`config.mk`:
```
export PLATFORM = asap7
export DESIGN_NAME = fsk_bit_sync
export DESIGN_NICKNAME = d
export VERILOG_FILES = /design/src/rtl/fsk_pkg.sv /design/src/rtl/fsk_slicer_timing.sv /design/src/rtl/fsk_bit_sync.sv
export SDC_FILE = /design/constraint.sdc
export NUM_CORES = 1
export LEC_CHECK = 0
export BUFFER_PORTS_ARGS = -buffer_cell BUFx2_ASAP7_75t_R
export CAP_MARGIN = 25
export CORE_ASPECT_RATIO = 0.75
export CORE_MARGIN = 1
export CORE_UTILIZATION = 59
export CORNER = TC
export CTS_BUF_LIST = BUFx8_ASAP7_75t_R BUFx16f_ASAP7_75t_R
export DETAILED_ROUTE_END_ITERATION = 16
export PLACE_DENSITY = 0.81
export SETUP_SLACK_MARGIN = 50.0
export SLEW_MARGIN = 30
export SYNTH_ARGS = -nofsm -noshare
export SYNTH_HDL_FRONTEND = slang
export SYNTH_SLANG_ARGS = --single-unit
```
`constraint.sdc`:
```
# times in ps, capacitances in fF
create_clock -name clk -period 310 [get_ports clk]
set_clock_uncertainty 5 [all_clocks]
set_input_delay 77.5 -clock clk [delete_from_list [all_inputs] [get_ports clk]]
set_output_delay 77.5 -clock clk [all_outputs]
set_load 0.5 [all_outputs]
```
`src/rtl/fsk_pkg.sv`:
```
// Shared types and helpers for the FSK bit-level back end.
package fsk_pkg;

  typedef enum logic {
    HUNT    = 1'b0,
    PAYLOAD = 1'b1
  } state_e;

  localparam logic [15:0] SYNC_WORD_DEF = 16'h2DD4;

  function automatic logic [4:0] popcount16(input logic [15:0] v);
    logic [4:0] n;
    n = '0;
    for (int i = 0; i < 16; i++) begin
      n = n + 5'(v[i]);
    end
    return n;
  endfunction

endpackage

```
`src/rtl/fsk_slicer_timing.sv`:
```
// Hysteresis slicer plus resettable phase counter; emits a registered
// mid-bit strobe together with the sliced bit.
module fsk_slicer_timing #(
  parameter int DW   = 12,
  parameter int SPB  = 16,
  parameter int HYST = 64
) (
  input  logic                 clk,
  input  logic                 rst,
  input  logic signed [DW-1:0] din,
  input  logic                 din_valid,
  output logic                 sbit,
  output logic                 bit_strobe
);

  localparam int PW = $clog2(SPB);
  localparam logic signed [DW:0] HYST_P = (DW+1)'(HYST);
  localparam logic signed [DW:0] HYST_N = -HYST_P;

  logic signed [DW:0] din_x;
  logic               bit_q, bit_d;
  logic [PW-1:0]      phase_q, phase_d;
  logic               strobe_q, strobe_d;

  // One extra bit so that negating the threshold and the most negative
  // sample can never wrap.
  assign din_x = {din[DW-1], din};

  function automatic logic slice(input logic signed [DW:0] x, input logic prev);
    if (x > HYST_P) begin
      return 1'b1;
    end else if (x < HYST_N) begin
      return 1'b0;
    end
    return prev;
  endfunction

  always_comb begin
    bit_d    = bit_q;
    phase_d  = phase_q;
    strobe_d = 1'b0;
    if (din_valid) begin
      bit_d = slice(din_x, bit_q);
      if (bit_d != bit_q) begin
        phase_d = '0;
      end else if (phase_q == PW'(SPB - 1)) begin
        phase_d = '0;
      end else begin
        phase_d = phase_q + 1'b1;
      end
      strobe_d = (phase_d == PW'(SPB / 2));
    end
  end

  always_ff @(posedge clk) begin
    if (rst) begin
      bit_q    <= 1'b0;
      phase_q  <= '0;
      strobe_q <= 1'b0;
    end else begin
      bit_q    <= bit_d;
      phase_q  <= phase_d;
      strobe_q <= strobe_d;
    end
  end

  assign sbit       = bit_q;
  assign bit_strobe = strobe_q;

endmodule

```
`src/rtl/fsk_bit_sync.sv`:
```
// FSK bit-level back end: sync-word hunt, payload byte assembly, squelch
// abort and a valid/ready byte stream with sticky overflow.
module fsk_bit_sync
  import fsk_pkg::*;
#(
  parameter int          DW           = 12,
  parameter int          SPB          = 16,
  parameter int          HYST         = 64,
  parameter logic [15:0] SYNC_WORD    = SYNC_WORD_DEF,
  parameter int          MAX_ERR      = 0,
  parameter int          FRAME_BYTES  = 4,
  parameter int          SQUELCH_BITS = 4
) (
  input  logic                 clk,
  input  logic                 rst,
  input  logic signed [DW-1:0] din,
  input  logic                 din_valid,
  output logic [7:0]           out_data,
  output logic                 out_valid,
  input  logic                 out_ready,
  output logic                 out_last,
  output logic                 sync_det,
  output logic                 lock,
  output logic                 frame_err,
  output logic                 overflow
);

  localparam int SQ_N = SQUELCH_BITS * SPB;
  localparam int SQW  = $clog2(SQ_N + 1);
  localparam logic signed [DW:0] HYST_P = (DW+1)'(HYST);
  localparam logic signed [DW:0] HYST_N = -HYST_P;

  logic               sbit, bit_strobe;
  logic signed [DW:0] din_x;
  logic               in_band;

  state_e         state_q, state_d;
  logic [15:0]    sync_q, sync_d, sync_shift;
  logic [6:0]     shreg_q, shreg_d;
  logic [7:0]     byte_val;
  logic [2:0]     bit_cnt_q, bit_cnt_d;
  logic [7:0]     byte_cnt_q, byte_cnt_d;
  logic [SQW-1:0] sq_cnt_q, sq_cnt_d;
  logic           sq_hit_q, sq_hit_d;
  logic [7:0]     out_data_q, out_data_d;
  logic           out_valid_q, out_valid_d;
  logic           out_last_q, out_last_d;
  logic           sync_det_q, sync_det_d;
  logic           frame_err_q, frame_err_d;
  logic           overflow_q, overflow_d;

  logic sync_hit, abort, pay_strobe, byte_done, last_byte;

  fsk_slicer_timing #(
    .DW  (DW),
    .SPB (SPB),
    .HYST(HYST)
  ) u_slicer (
    .clk       (clk),
    .rst       (rst),
    .din       (din),
    .din_valid (din_valid),
    .sbit      (sbit),
    .bit_strobe(bit_strobe)
  );

  assign din_x   = {din[DW-1], din};
  assign in_band = (din_x <= HYST_P) && (din_x >= HYST_N);

  // The squelch hit is registered so it lines up with the strobe of the
  // same sample; an abort therefore beats a byte completing on that sample.
  assign sync_shift = {sync_q[14:0], sbit};
  assign sync_hit   = (state_q == HUNT) && bit_strobe &&
                      (popcount16(sync_shift ^ SYNC_WORD) <= 5'(MAX_ERR));
  assign abort      = (state_q == PAYLOAD) && sq_hit_q;
  assign pay_strobe = (state_q == PAYLOAD) && bit_strobe && !abort;
  assign byte_val   = {shreg_q, sbit};
  assign byte_done  = pay_strobe && (bit_cnt_q == 3'd7);
  assign last_byte  = byte_done && (byte_cnt_q == 8'(FRAME_BYTES - 1));

  always_ff @(posedge clk) begin
    if (rst) begin
      state_q <= HUNT;
    end else begin
      state_q <= state_d;
    end
  end

  always_comb begin
    state_d = state_q;
    case (state_q)
      HUNT:    if (sync_hit) state_d = PAYLOAD;
      PAYLOAD: if (abort || last_byte) state_d = HUNT;
      default: state_d = HUNT;
    endcase
  end

  always_comb begin
    sync_d      = sync_q;
    shreg_d     = shreg_q;
    bit_cnt_d   = bit_cnt_q;
    byte_cnt_d  = byte_cnt_q;
    sq_cnt_d    = sq_cnt_q;
    sq_hit_d    = 1'b0;
    out_data_d  = out_data_q;
    out_valid_d = out_valid_q;
    out_last_d  = out_last_q;
    sync_det_d  = 1'b0;
    frame_err_d = 1'b0;
    overflow_d  = overflow_q;

    if ((state_q == HUNT) && bit_strobe) begin
      sync_d = sync_shift;
      if (sync_hit) begin
        sync_det_d = 1'b1;
        bit_cnt_d  = '0;
        byte_cnt_d = '0;
      end
    end

    if (abort) begin
      frame_err_d = 1'b1;
      sync_d      = '0;
      bit_cnt_d   = '0;
      shreg_d     = '0;
    end

    if (pay_strobe) begin
      shreg_d   = byte_val[6:0];
      bit_cnt_d = bit_cnt_q + 3'd1;
    end

    if (out_valid_q && out_ready) begin
      out_valid_d = 1'b0;
    end

    if (byte_done) begin
      byte_cnt_d = byte_cnt_q + 8'd1;
      if (last_byte) begin
        sync_d = '0;
      end
      if (out_valid_q && !out_ready) begin
        overflow_d = 1'b1;
      end else begin
        out_data_d  = byte_val;
        out_last_d  = last_byte;
        out_valid_d = 1'b1;
      end
    end

    if (state_q != PAYLOAD) begin
      sq_cnt_d = '0;
    end else if (din_valid) begin
      if (!in_band) begin
        sq_cnt_d = '0;
      end else if (sq_cnt_q < SQW'(SQ_N)) begin
        sq_cnt_d = sq_cnt_q + 1'b1;
        sq_hit_d = (sq_cnt_q == SQW'(SQ_N - 1));
      end
    end
  end

  always_ff @(posedge clk) begin
    if (rst) begin
      sync_q      <= '0;
      shreg_q     <= '0;
      bit_cnt_q   <= '0;
      byte_cnt_q  <= '0;
      sq_cnt_q    <= '0;
      sq_hit_q    <= 1'b0;
      out_data_q  <= '0;
      out_valid_q <= 1'b0;
      out_last_q  <= 1'b0;
      sync_det_q  <= 1'b0;
      frame_err_q <= 1'b0;
      overflow_q  <= 1'b0;
    end else begin
      sync_q      <= sync_d;
      shreg_q     <= shreg_d;
      bit_cnt_q   <= bit_cnt_d;
      byte_cnt_q  <= byte_cnt_d;
      sq_cnt_q    <= sq_cnt_d;
      sq_hit_q    <= sq_hit_d;
      out_data_q  <= out_data_d;
      out_valid_q <= out_valid_d;
      out_last_q  <= out_last_d;
      sync_det_q  <= sync_det_d;
      frame_err_q <= frame_err_d;
      overflow_q  <= overflow_d;
    end
  end

  assign out_data  = out_data_q;
  assign out_valid = out_valid_q;
  assign out_last  = out_last_q;
  assign sync_det  = sync_det_q;
  assign frame_err = frame_err_q;
  assign overflow  = overflow_q;
  assign lock      = (state_q == PAYLOAD);

endmodule

```
---- Word-level counts from Yosys, hierarchy flattened ----
Cells that the tools add are included.
word-level totals
  bits in registers ....................... 62
  logic and storage cells ................. 114
cells by class
  $add $sub $neg .......................... 19
  $lt $le $gt $ge ......................... 6
  equality and inequality tests ........... 7
  muxes and demuxes ....................... 32
  bitwise operators ....................... 7
  reduce and logical (&&, ||, !) cells .... 27
operators by type and width
  cell                 number
  $mux 16              4
  $add 5x1->5          11
  $mux 7               4
  $mux 8               3
  $mux 1               13
  $ge 12x7->1 const B  1
  $gt 12x8->1 const B  1
  $le 12x8->1 const B  1
  $lt 12x7->1 const B  1
  $mux 3               4
  $mux 4               3
  $logic_and 1x1->1    10
  $reduce_and 2->1     5
  $add 8x1->8 const B  1
  $eq 4x4->1 const B   2
  $eq 8x2->1 const B   1
  $not 8->8            1
  $add 7x1->7 const B  1
  $eq 7x6->1 const B   1
  $lt 7x7->1 const B   1
  $not 1->1            6
  $reduce_bool 2->1    3
  $reduce_bool 3->1    2
  $reduce_or 2->1      3
  14 further kinds     15

---- Longest topological paths before layout ----
Gate-level depths: netlist of the first run.
  depth in word-level cells ............... 21
  depth in mapped cells ................... 7
  gate-level depth less buffers ........... 5

---- By module ----
Synthesis of the first run repeated with hierarchy kept, for this count alone.
unflattened totals
  cell total of the unflattened synthesis .. 331
  area, all modules ....................... 42.953 sq um
modules (own cells, without submodules)
  module             times used  cells an instance  area an instance (sq um)
  fsk_bit_sync       1           288                37.704
  fsk_slicer_timing  1           43                 5.249

---- Least setup slack after synthesis of the first run ----
Ideal clock, no wire load.
  path kind ............................... input-to-reg
  start ................................... input din[3]
  end ..................................... register sq_cnt_q[2]
  setup time .............................. 20.6 ps
  arrival time ............................ 256.6 ps
  required time ........................... 284.4 ps
  slack ................................... 27.8 ps
  cell stages on the path ................. 5
  path buffers ............................ 0
  cell sequence ........................... OR4x1 -> OR5x1 -> AO21x1 -> NAND2x1 -> AND4x1
on the way
  cells in the longest elaborated chain, start to end .. 4
  elaborated cells on any way between the ends .. 6
RTL lines
  element                                     RTL line             text
  from (decl)                                 fsk_bit_sync.sv:16   input logic signed [DW-1:0] din,
  $le 12x8->1 or $ge 12x7->1 (tied branches)  fsk_bit_sync.sv:68   assign in_band = (din_x <= HYST_P) && (din_x >= HYST_N);
  $logic_and 1x1->1 (*)                       fsk_bit_sync.sv:68
  $ne 2x1->1 (no source line)                 --
  $reduce_and 2->1 (no source line)           --
  to (signal assigned)                        fsk_bit_sync.sv:182  sq_cnt_q <= sq_cnt_d;
  to (decl)                                   fsk_bit_sync.sv:43   logic [SQW-1:0] sq_cnt_q, sq_cnt_d;
Mark *: on every way between the ends. The rest lies on a longest branch, timed or not.
A chain may end at the register's enable or synchronous reset.

---- Final worst setup path of the first run ----
  start ................................... register bit_cnt_q[1]
  end ..................................... register byte_cnt_q[7]
on the way
  cells in the longest elaborated chain, start to end .. 4
  elaborated cells on any way between the ends .. 6
RTL lines
  element                             RTL line             text
  from (decl)                         fsk_bit_sync.sv:41   logic [2:0] bit_cnt_q, bit_cnt_d;
  from (signal assigned)              fsk_bit_sync.sv:180  bit_cnt_q <= bit_cnt_d;
  $eq 3x3->1 (*)                      fsk_bit_sync.sv:78   assign byte_done = pay_strobe && (bit_cnt_q == 3'd7);
  $logic_and 1x1->1 (*)               fsk_bit_sync.sv:78
  $reduce_bool 2->1 (no source line)  --
  $reduce_and 2->1 (no source line)   --
  to (signal assigned)                fsk_bit_sync.sv:181  byte_cnt_q <= byte_cnt_d;
  to (decl)                           fsk_bit_sync.sv:42   logic [7:0] byte_cnt_q, byte_cnt_d;
Marked as above.

==> summary.md, run 1 <==
| Metric | Value |
|---|---|
| Grt total ovfl | 0 |
| Synth unique cells | 35 |
| Synth top area share | 0.425 |
| PwrDens | 9360 mW/mm² |
| Post-synthesis cell count | 311 |
| Highest-count cells in the layout ignoring fill and taps | DFFHQNx1, INVx1, BUFx2 |
| Final Max Slew Viols | 0 |
| Clk sinks | between 60 and 70 |
| Cell Area, Placed | 45.5 µm² |
| Total core area | 67.9 µm² |
| Sequential fraction of the synthesis area | 0.425 |
| TritonCTS buffer count | 9 |
| DR WL/cell | around 1.6 µm |
| Fraction of layout cells with a size suffix above 1 | 0.337 |
| Dpl cells | about 390 |
| Status | completed |
| Final total power | ~0.46 mW |
| M4 wire length | 64 µm |
| Arrival @ worst endpoint | roughly 300 ps |
| Cts hold-fix bufs | 0 |
| Row Count | 26 |
| Tightest Pin Transition | a little over 70 ps |
| Fin crit period | 261 ps |
| Cells on worst reg2reg path | 5 |
| First-pass GRT wire length | roughly 1.2 mm |
| Critical Path Sink Type | flop |
| Post-Route WL | 688 µm |
| Fin crit share | 0.842 |
| Relative slew slack | 0.773 |
| Die height | just over 9 µm |
| Crit path launch type | flop |
| Initial Util | 0.617 |
| Number of port buffers | 29 |
| Busiest grt layer | M2 |
| Worst-path maximum fanout | 6 |
| Vias in the first global route | around 2.6k |
| Leakage | 47.8 nW |
| Setup TNS | 0 ps |
| Worst EP required | between 300 and 400 ps |
| Most common cell after layout, fill and taps aside | DFFHQNx1 |
| Vias per cell | 6.96 |
| Layout Cell Area excl Fill | between 40 and 50 µm² |
| WL M3 | roughly 310 µm |
| Final nets | roughly 380 |
| Max Cap Viol | 0 |
| Synthesized area per cell | about 0.13 µm² |
| Final Util | 0.722 |
| CTS Buffer Depth | 2 |
| Final setup fails | 0 |
| Synthesized Nets | about 330 |
| Yosys top cell by area | DFFHQNx1 |
| DRT Pass-1 Iters | 4 |
| DRC viols | 0 |
| Initial DRC Count | 58 |
| CTS tree | built |
| Tot GR Track Use | 0.0812 |
| Hold Fails Final Rpt | 0 |
| Antenna diodes | 0 |
| #FFs+latches synth | 61 |
| Die area | 109 µm² |
| Post-synthesis cell area | roughly 42 µm² |
| Die X | 11.7 µm |
| Clk slew on worst S/H paths | about 14 ps |
| Placer Congestion | 0.552 |
| Largest cells by area after synthesis | DFFHQNx1, AOI211x1, AND3x1 |
| Top Ports | 30 |
| Fill count | around 330 |
| Routed vias | just under 3k |
| Clock latency on the worst-skew pair | 52 ps |
| Syn. warnings | 1 |
| Largest net degree at the start of global routing | 18 |
| GR Layer Usage M2 | 0.194 |
| DRT M2 WL | 288 µm |
| Clk root buf | BUFx8 |
| M3 usage | 0.141 |
| Hold Crit Depth | 1 |
| Layout Cells excl Fill | ~420 |
| M4 Resource Use GR | 0.0339 |
| Hold WC Path Type | reg2reg |
| RSZ-0062 raised after global routing | true |
| Max Clk Rate | between 3000 and 4000 MHz |
| Peak VDD IR | 3.34 mV |
| Post-route ant nets | 0 |
| Htree depth | 3 |
| Layout area overhead | 17.1% |
| WS Path Type | reg2reg |
| HPWL Detailed | between 400 and 500 µm |
worst paths after layout:
check             slack, ps            end    startpoint
setup / recovery         49  byte_cnt_q[7]  bit_cnt_q[1]
hold / removal           49       overflow      overflow
setup reg to reg         49  byte_cnt_q[7]  bit_cnt_q[1]
hold reg to reg          49       overflow      overflow
cell usage after synthesis (all sizes together):
cell / instances
NOR2: 15
OA21: 12
AOI221: 2
AND3: 23
OAI21: 3
OAI22: 7
INV: 41
BUF: 16
XOR2: 2
AO22: 1
AND5: 2
AOI21: 10
AO221: 1
DFFHQN: 61
NAND2: 18
AND2: 13
AO32: 2
NAND3: 1
OR4: 11
OA211: 10
XNOR2: 1
OR5: 5
AOI211: 17
OR3: 13
AO21: 10
AND4: 6
OR2: 8
worst max-delay path, stage by stage (launching register included):
cell,delay [ps]
DFFHQNx1,53
OR3x1,36
OR4x2,56
OR5x1,60
AND3x1,22
OA21x2,23
cell type report:
cell class / count / area, µm² / share of cell area
repair buffers: 56 / 4.65 / 0.0949
inverters: 41 / 1.81 / 0.0369
clock buffers: 11 / 1.92 / 0.0393
clock inverters: 3 / 0.160 / 0.00327
well taps: 52 / 1.52 / 0.0310
multi-input cells: 193 / 21.1 / 0.432
flip-flops and latches: 61 / 17.8 / 0.363
where the power goes:
| group | internal (mW) | switching (mW) |
|---|---|---|
| clock network | 0.122 | 0.0826 |
| registers | 0.235 | 0.000687 |
| logic | 0.00755 | 0.0106 |
| total | 0.365 | 0.0939 |
kinds of logic after synthesis:
logic type,after synthesis,synth area share
and+or+nand+nor,115,0.256
AOI/OAI and AO/OA,75,0.232
DFF,61,0.425
buffers and inverters,57,0.0760
xor gates and xnor gates,3,0.0115
flip-flops by register name (all words and copies together), names as in the netlist, 3 cells and up:
register	count
bit_cnt_q	3
sq_cnt_q	7
u_slicer.phase_q	4
sync_q	15
shreg_q	7
byte_cnt_q	8
out_data	8
routing by layer:
| metal | part of all wire | vias up |
|---|---|---|
| M1 | - | 1191 |
| M2 | 0.42 | 1536 |
| M3 | 0.45 | 149 |
| M4 | 0.093 | 26 |
| M5 | 0.032 | 0 |
| M6 | 0 | 0 |
| M7 | 0 | - |
metrics by stage:
| step | worst slack, ps | hold WS, ps |
|---|---|---|
| 3_5_place_dp | 6.35 | 48.8 |
| 6_report | 49.1 | 48.8 |
| 4_1_cts | 46.1 | 49.4 |
| 2_1_floorplan | 32.3 | 47.0 |
| 3_3_place_gp | 7.43 | 48.6 |
| 5_1_grt | 43.8 | 51.5 |
timing repair:
item	in CTS	in global routing
pin swaps	8	2
setup buffers	9	3
endpoints found under the setup margin	17	8
gates resized for setup	1	3
Note: power is estimated with default switching activity, not from simulation.
==> inputs of run 2 (changes only) <==
CORE_UTILIZATION = 53   (was 59)
PLACE_DENSITY = 0.77   (was 0.81)
clock period = 240 ps   (was 310 ps; I/O delays follow)
==> run 2 against run 1 <==
Net effect:
- utilization increased by 0.48 points
- wire length increased by 18%
- flip-flop and latch count unchanged
- the flow now finishes with violations (negative setup slack)
==> summary.md, run 2 (synthesized netlist as in run 1, its figures left out) <==
| Metric | Value |
|---|---|
| Status | finished with violations |
| Violated checks | negative setup slack |
| Reg2reg start | bit_cnt_q[2] |
| Initial Util | 0.542 (-0.0743) |
| Placer Congestion | 0.543 (-1.6%) |
| WS Path Type | reg2reg |
| Routed vias | 3188 (+9.9%) |
| Clk root buf | BUFx8 |
| Max Clk Rate | 3950 MHz (+3.1%) |
| CTS Buffer Depth | 2 (unchanged) |
| Layout Cell Area excl Fill | 56.1 µm² (+14%) |
| Crit path top cell by count | OR3x1 |
| Critical R2R Capture | byte_cnt_q[6] |
| Antenna diodes | 0 (unchanged) |
| Final nets | 433 (+15%) |
| CTS tree | built |
| Total core area | 77.2 µm² (+14%) |
| Htree depth | 3 (unchanged) |
| Fin crit period | 253 ps (-7.74 ps) |
| Max Cap Viol | 0 (unchanged) |
| CP max stage cell | DFFHQNx1 |
| Worst-path maximum fanout | 4 (-2) |
| Critical Path Max Stage Delay | 55 ps (-5 ps) |
| Hold Fails Final Rpt | 0 (unchanged) |
| DRT Pass-1 Iters | 4 (unchanged) |
| Tightest Pin Transition | 67.8 ps (-4.78 ps) |
| CP Launch Point | bit_cnt_q[2] |
| Arrival @ worst endpoint | 289 ps (-15 ps) |
| Post-Route WL | 809 µm (+18%) |
| Final setup fails | 21 (+21) |
| Number of port buffers | 29 (unchanged) |
| Leakage | 64.0 nW (+34%) |
| DR WL/cell | 1.69 µm (+2.6%) |
| Cts hold-fix bufs | 0 (unchanged) |
| Biggest register | sync_q |
| Clk slew on worst S/H paths | 15 ps (about the same) |
| Peak VDD IR | 5.97 mV (+79%) |
| Fin worst setup slack | -13.2 ps (-62.3 ps) |
| Fin crit share | 1.05 (+0.213) |
| Worst EP required | 275 ps (-77 ps) |
| Vias per cell | 6.67 (-4.2%) |
| Initial DRC Count | 76 (+31%) |
| Final Util | 0.727 (+0.00480) |
| First-pass GRT wire length | 1.32 mm (+15%) |
| Die X | 12.3 µm (+4.6%) |
| CP endpoint | byte_cnt_q[6] |
| Clk sinks | 61 (unchanged) |
| Setup TNS | -130 ps (-130 ps) |
| Hold Crit Depth | 3 (+2) |
| HPWL Detailed | 550 µm (+12%) |
| Relative slew slack | 0.788 (+0.0149) |
| Die area | 119 µm² (+9.1%) |
| Highest-count cells in the layout ignoring fill and taps | BUFx3, DFFHQNx1, INVx1 |
| Die height | 9.70 µm (+4.3%) |
| DRC viols | 0 (unchanged) |
| Cell Area, Placed | 49.7 µm² (+9.2%) |
| PwrDens | 10900 mW/mm² (+17%) |
| TritonCTS buffer count | 9 (unchanged) |
| Critical Path Sink Type | flop |
| Final Max Slew Viols | 0 (unchanged) |
| Post-route ant nets | 0 (unchanged) |
| Hold WC Path Type | in2reg |
| Cells on worst reg2reg path | 5 (unchanged) |
| Clock latency on the worst-skew pair | 53 ps (+2 ps) |
| Max reg flops | 15 (unchanged) |
| Crit path launch type | flop |
| Reg-to-reg slack, setup | -13 ps (-62 ps) |
| RSZ-0062 raised after global routing | true |
| Top Ports | 30 (unchanged) |
| Most common cell after layout, fill and taps aside | BUFx3 |
| Row Count | 28 (+7.7%) |
| Critical-path cell list | OR3x1 -> OR4x2 -> OR3x1 -> OAI21x1 -> AND4x2 |
| Layout area overhead | 34.0% |
| Fraction of layout cells with a size suffix above 1 | 0.445 (+0.109) |
| Tot GR Track Use | 0.0857 (+0.00447) |
| Largest net degree at the start of global routing | 16 (-2) |
| Vias in the first global route | 2972 (+12%) |
| Grt total ovfl | 0 (unchanged) |
[run 2: cell count changes in the layout (fill, tap and decap cells not counted), moves of 6 or more]
cell / change
BUFx3: +55
BUFx2: -18
BUFx6f: +15
NAND2x1: -6
NAND2x2: +6
[run 2: routing by layer]
metal / wire, µm / share of wire / track usage
M2: 317 / 0.39 / 0.193
M3: 399 / 0.49 / 0.165
M4: 72 / 0.089 / 0.0356
M5: 19 / 0.023 / 0.0242
M6: 0 / 0 / 0
M7: 0 / 0 / 0
[run 2: repair_timing]
item / in CTS / in global routing
pin swaps: 35 / 17
endpoints found under the hold margin: 0 / 0
cloned: 1 / 1
setup buffers: 15 / 8
gates resized for setup: 44 / 12
endpoints found under the setup margin: 73 / 74
[run 2: area by class of cell]
cell class              instances  area [µm²]
repair buffers                111        11.0
clock inverters                 6       0.335
multi-input cells             193        21.6
well taps                      56        1.63
fillers                       371        21.1
clock buffers                  10        1.90
inverters                      41        1.85
flip-flops and latches         61        17.8
[run 2: worst max-delay path: cells and delay by family (launching register included)]
family,cells,cell delay [ps]
flip-flops,1,55
AO/OA/AOI/OAI,1,17
AND/OR/NAND/NOR,4,164
[run 2: worst min path at each step]
stage                                     end      from
after floorplan                      overflow  overflow
after detailed placement             overflow  overflow
after CTS                 u_slicer.phase_q[2]       rst
after global routing      u_slicer.phase_q[2]       rst
final                     u_slicer.phase_q[2]       rst
after global placement               overflow  overflow
[run 2: per-stage QoR]
stage | instances | hold WS (ps) | setup slack [ps] | power, mW
final | 478 | 41.6 | -13.2 | 0.613
after global routing | 478 | 40.9 | -18.3 | 0.626
after CTS | 469 | 40.5 | -11.2 | 0.613
after detailed placement | 437 | 48.9 | -47.2 | 0.341
after global placement | 437 | 48.5 | -44.3 | 0.340
after floorplan | 311 | 47.0 | -36.0 | 0.330
[run 2: where the power goes]
part	total [mW]	switching [mW]	internal, mW
combinational	0.0300	0.0151	0.0149
sequential	0.305	0.000936	0.304
clock	0.278	0.117	0.161
total	0.613	0.133	0.480
==> inputs of run 3 (changes only) <==
CORE_UTILIZATION = 60   (was 53)
PLACE_DENSITY = 0.82   (was 0.77)
clock period = 310 ps   (was 240 ps; I/O delays follow)
==> run 3 against run 2 <==
Net effect:
- the flow now finishes without violations
- total power is 21% lower
- hold slack better by 5.6 ps
- design area is 13% lower
- largest cell class unchanged
- largest power group unchanged
==> summary.md, run 3 (synthesized netlist as in run 1, its figures left out) <==
| Metric | Value |
|---|---|
| Number of port buffers | 29 (unchanged) |
| Layout area overhead | 17.0% |
| DRT M2 WL | 286 µm (-9.8%) |
| Final nets | 375 (-13%) |
| Peak VDD IR | 3.70 mV (-38%) |
| Hold_ws | 47.1 ps (+5.57 ps) |
| Critical Path Sink Type | flop |
| Die X | 11.6 µm (-5.0%) |
| Top Ports | 30 (unchanged) |
| Vias in the first global route | 2758 (-7.2%) |
| Row Count | 26 (-7.1%) |
| Final setup fails | 0 (-100%) |
| Clk root buf | BUFx8 |
| Fin crit share | 0.844 (-0.211) |
| WS Path Type | reg2reg |
| Status | completed |
| Routed vias | 2940 (-7.8%) |
| Placer Congestion | 0.550 (+1.3%) |
| Die height | 9.23 µm (-4.8%) |
| Grt total ovfl | 0 (unchanged) |
| FF/Latch Area | 17.8 µm² (unchanged) |
| CTS Buffer Depth | 2 (unchanged) |
| Crit path launch type | flop |
| Vias per cell | 7.07 (+6.0%) |
| M4 wire length | 59 µm (-18%) |
| Fin crit period | 262 ps (+8.48 ps) |
| Clk slew on worst S/H paths | 14 ps (about the same) |
| Initial DRC Count | 52 (-32%) |
| Dpl cells | 388 (-11%) |
| Worst EP required | 353 ps (+77 ps) |
| Final Util | 0.726 (-0.00117) |
| Total core area | 67.5 µm² (-13%) |
| WL M3 | 351 µm (-12%) |
| DR WL/cell | 1.72 µm (+1.4%) |
| Htree depth | 3 (unchanged) |
| Highest-count cells in the layout ignoring fill and taps | DFFHQNx1, INVx1, BUFx2 |
| Post-Route WL | 714 µm (-12%) |
| Layout Cells excl Fill | 416 (-13%) |
| CTS tree | built |
| Arrival @ worst endpoint | 304 ps (+16 ps) |
| Final Max Slew Viols | 0 (unchanged) |
| Clk sinks | 61 (unchanged) |
| Max reg flops | 15 (unchanged) |
| Leakage | 47.3 nW (-26%) |
| First-pass GRT wire length | 1.21 mm (-8.8%) |
| Hold Fails Final Rpt | 0 (unchanged) |
| Max Cap Viol | 0 (unchanged) |
| Most common cell after layout, fill and taps aside | DFFHQNx1 |
| Die area | 107 µm² (-9.6%) |
| RSZ-0062 raised after global routing | true |
| Area occupied by multi-input gates | 21.1 µm² (-2.3%) |
| Initial Util | 0.620 (+0.0778) |
| Tot GR Track Use | 0.0859 (+0.000186) |
| Fill count | 322 (-13%) |
| Max Clk Rate | 3820 MHz (-3.2%) |
| Worst-path maximum fanout | 6 (+2) |
| PwrDens | 9940 mW/mm² (-9.1%) |
| HPWL Detailed | 494 µm (-10%) |
| Relative slew slack | 0.714 (-0.0742) |
| Setup TNS | 0 ps (+130 ps) |
| TritonCTS buffer count | 9 (unchanged) |
| Antenna diodes | 0 (unchanged) |
| DRC viols | 0 (unchanged) |
| Post-route ant nets | 0 (unchanged) |
| DRT Pass-1 Iters | 4 (unchanged) |
| Biggest register | sync_q |
| Tightest Pin Transition | 91.5 ps (+23.7 ps) |
| Hold WC Path Type | in2reg |
| Largest net degree at the start of global routing | 20 (+4) |
| Clock latency on the worst-skew pair | 52 ps (about the same) |
| Fraction of layout cells with a size suffix above 1 | 0.341 (-0.105) |
## run 3: final timing paths
check                           depth (start not counted)                  end  slack (ps)    startpoint
worst max-delay path                                    5        byte_cnt_q[7]          48  bit_cnt_q[2]
worst min-delay path                                    2  u_slicer.phase_q[3]          47           rst
worst max register to register                          5        byte_cnt_q[7]          48  bit_cnt_q[2]
worst min register to register                          1             overflow          50      overflow
## run 3: where the power goes
part	internal [mW]	switching, mW
registers	0.235	0.000668
logic	0.00737	0.0106
clock network	0.144	0.0883
## run 3: layer usage
layer,track usage,share of wire,up-vias
M1,-,-,1187
M2,0.195,0.40,1604
M3,0.158,0.49,126
M4,0.0411,0.083,23
M5,0.0267,0.022,0
M6,0,0,0
M7,0,0,-
## run 3: what timing repair did
item,in CTS,in global routing
endpoints found under the hold margin,0,0
endpoints found under the setup margin,31,6
setup buffers,8,4
pin swaps,7,5
hold buffers,0,0
resized for setup,2,2
## run 3: metrics by stage
stage / worst slack (ps) / power (mW) / cell area, µm²
after global placement: 7.11 / 0.261 / 45.2
after detailed placement: 4.85 / 0.261 / 45.2
after global routing: 46.3 / 0.496 / 49.0
after floorplan: 32.3 / 0.256 / 41.9
after CTS: 45.1 / 0.488 / 48.5
final: 48.4 / 0.487 / 49.0
## run 3: area by class of cell
cell class	count	share of cell area
repair buffers	53	0.0873
inverters	41	0.0369
flip-flops and latches	61	0.363
multi-input cells	193	0.431
clock buffers	13	0.0465
clock inverters	3	0.00417
well taps	52	0.0310
## run 3: critical path: stages (launching register included)
cell      delay (ps)
DFFHQNx1          55
OR3x1             36
OR4x2             56
OR5x1             60
AND3x1            21
OA21x2            23
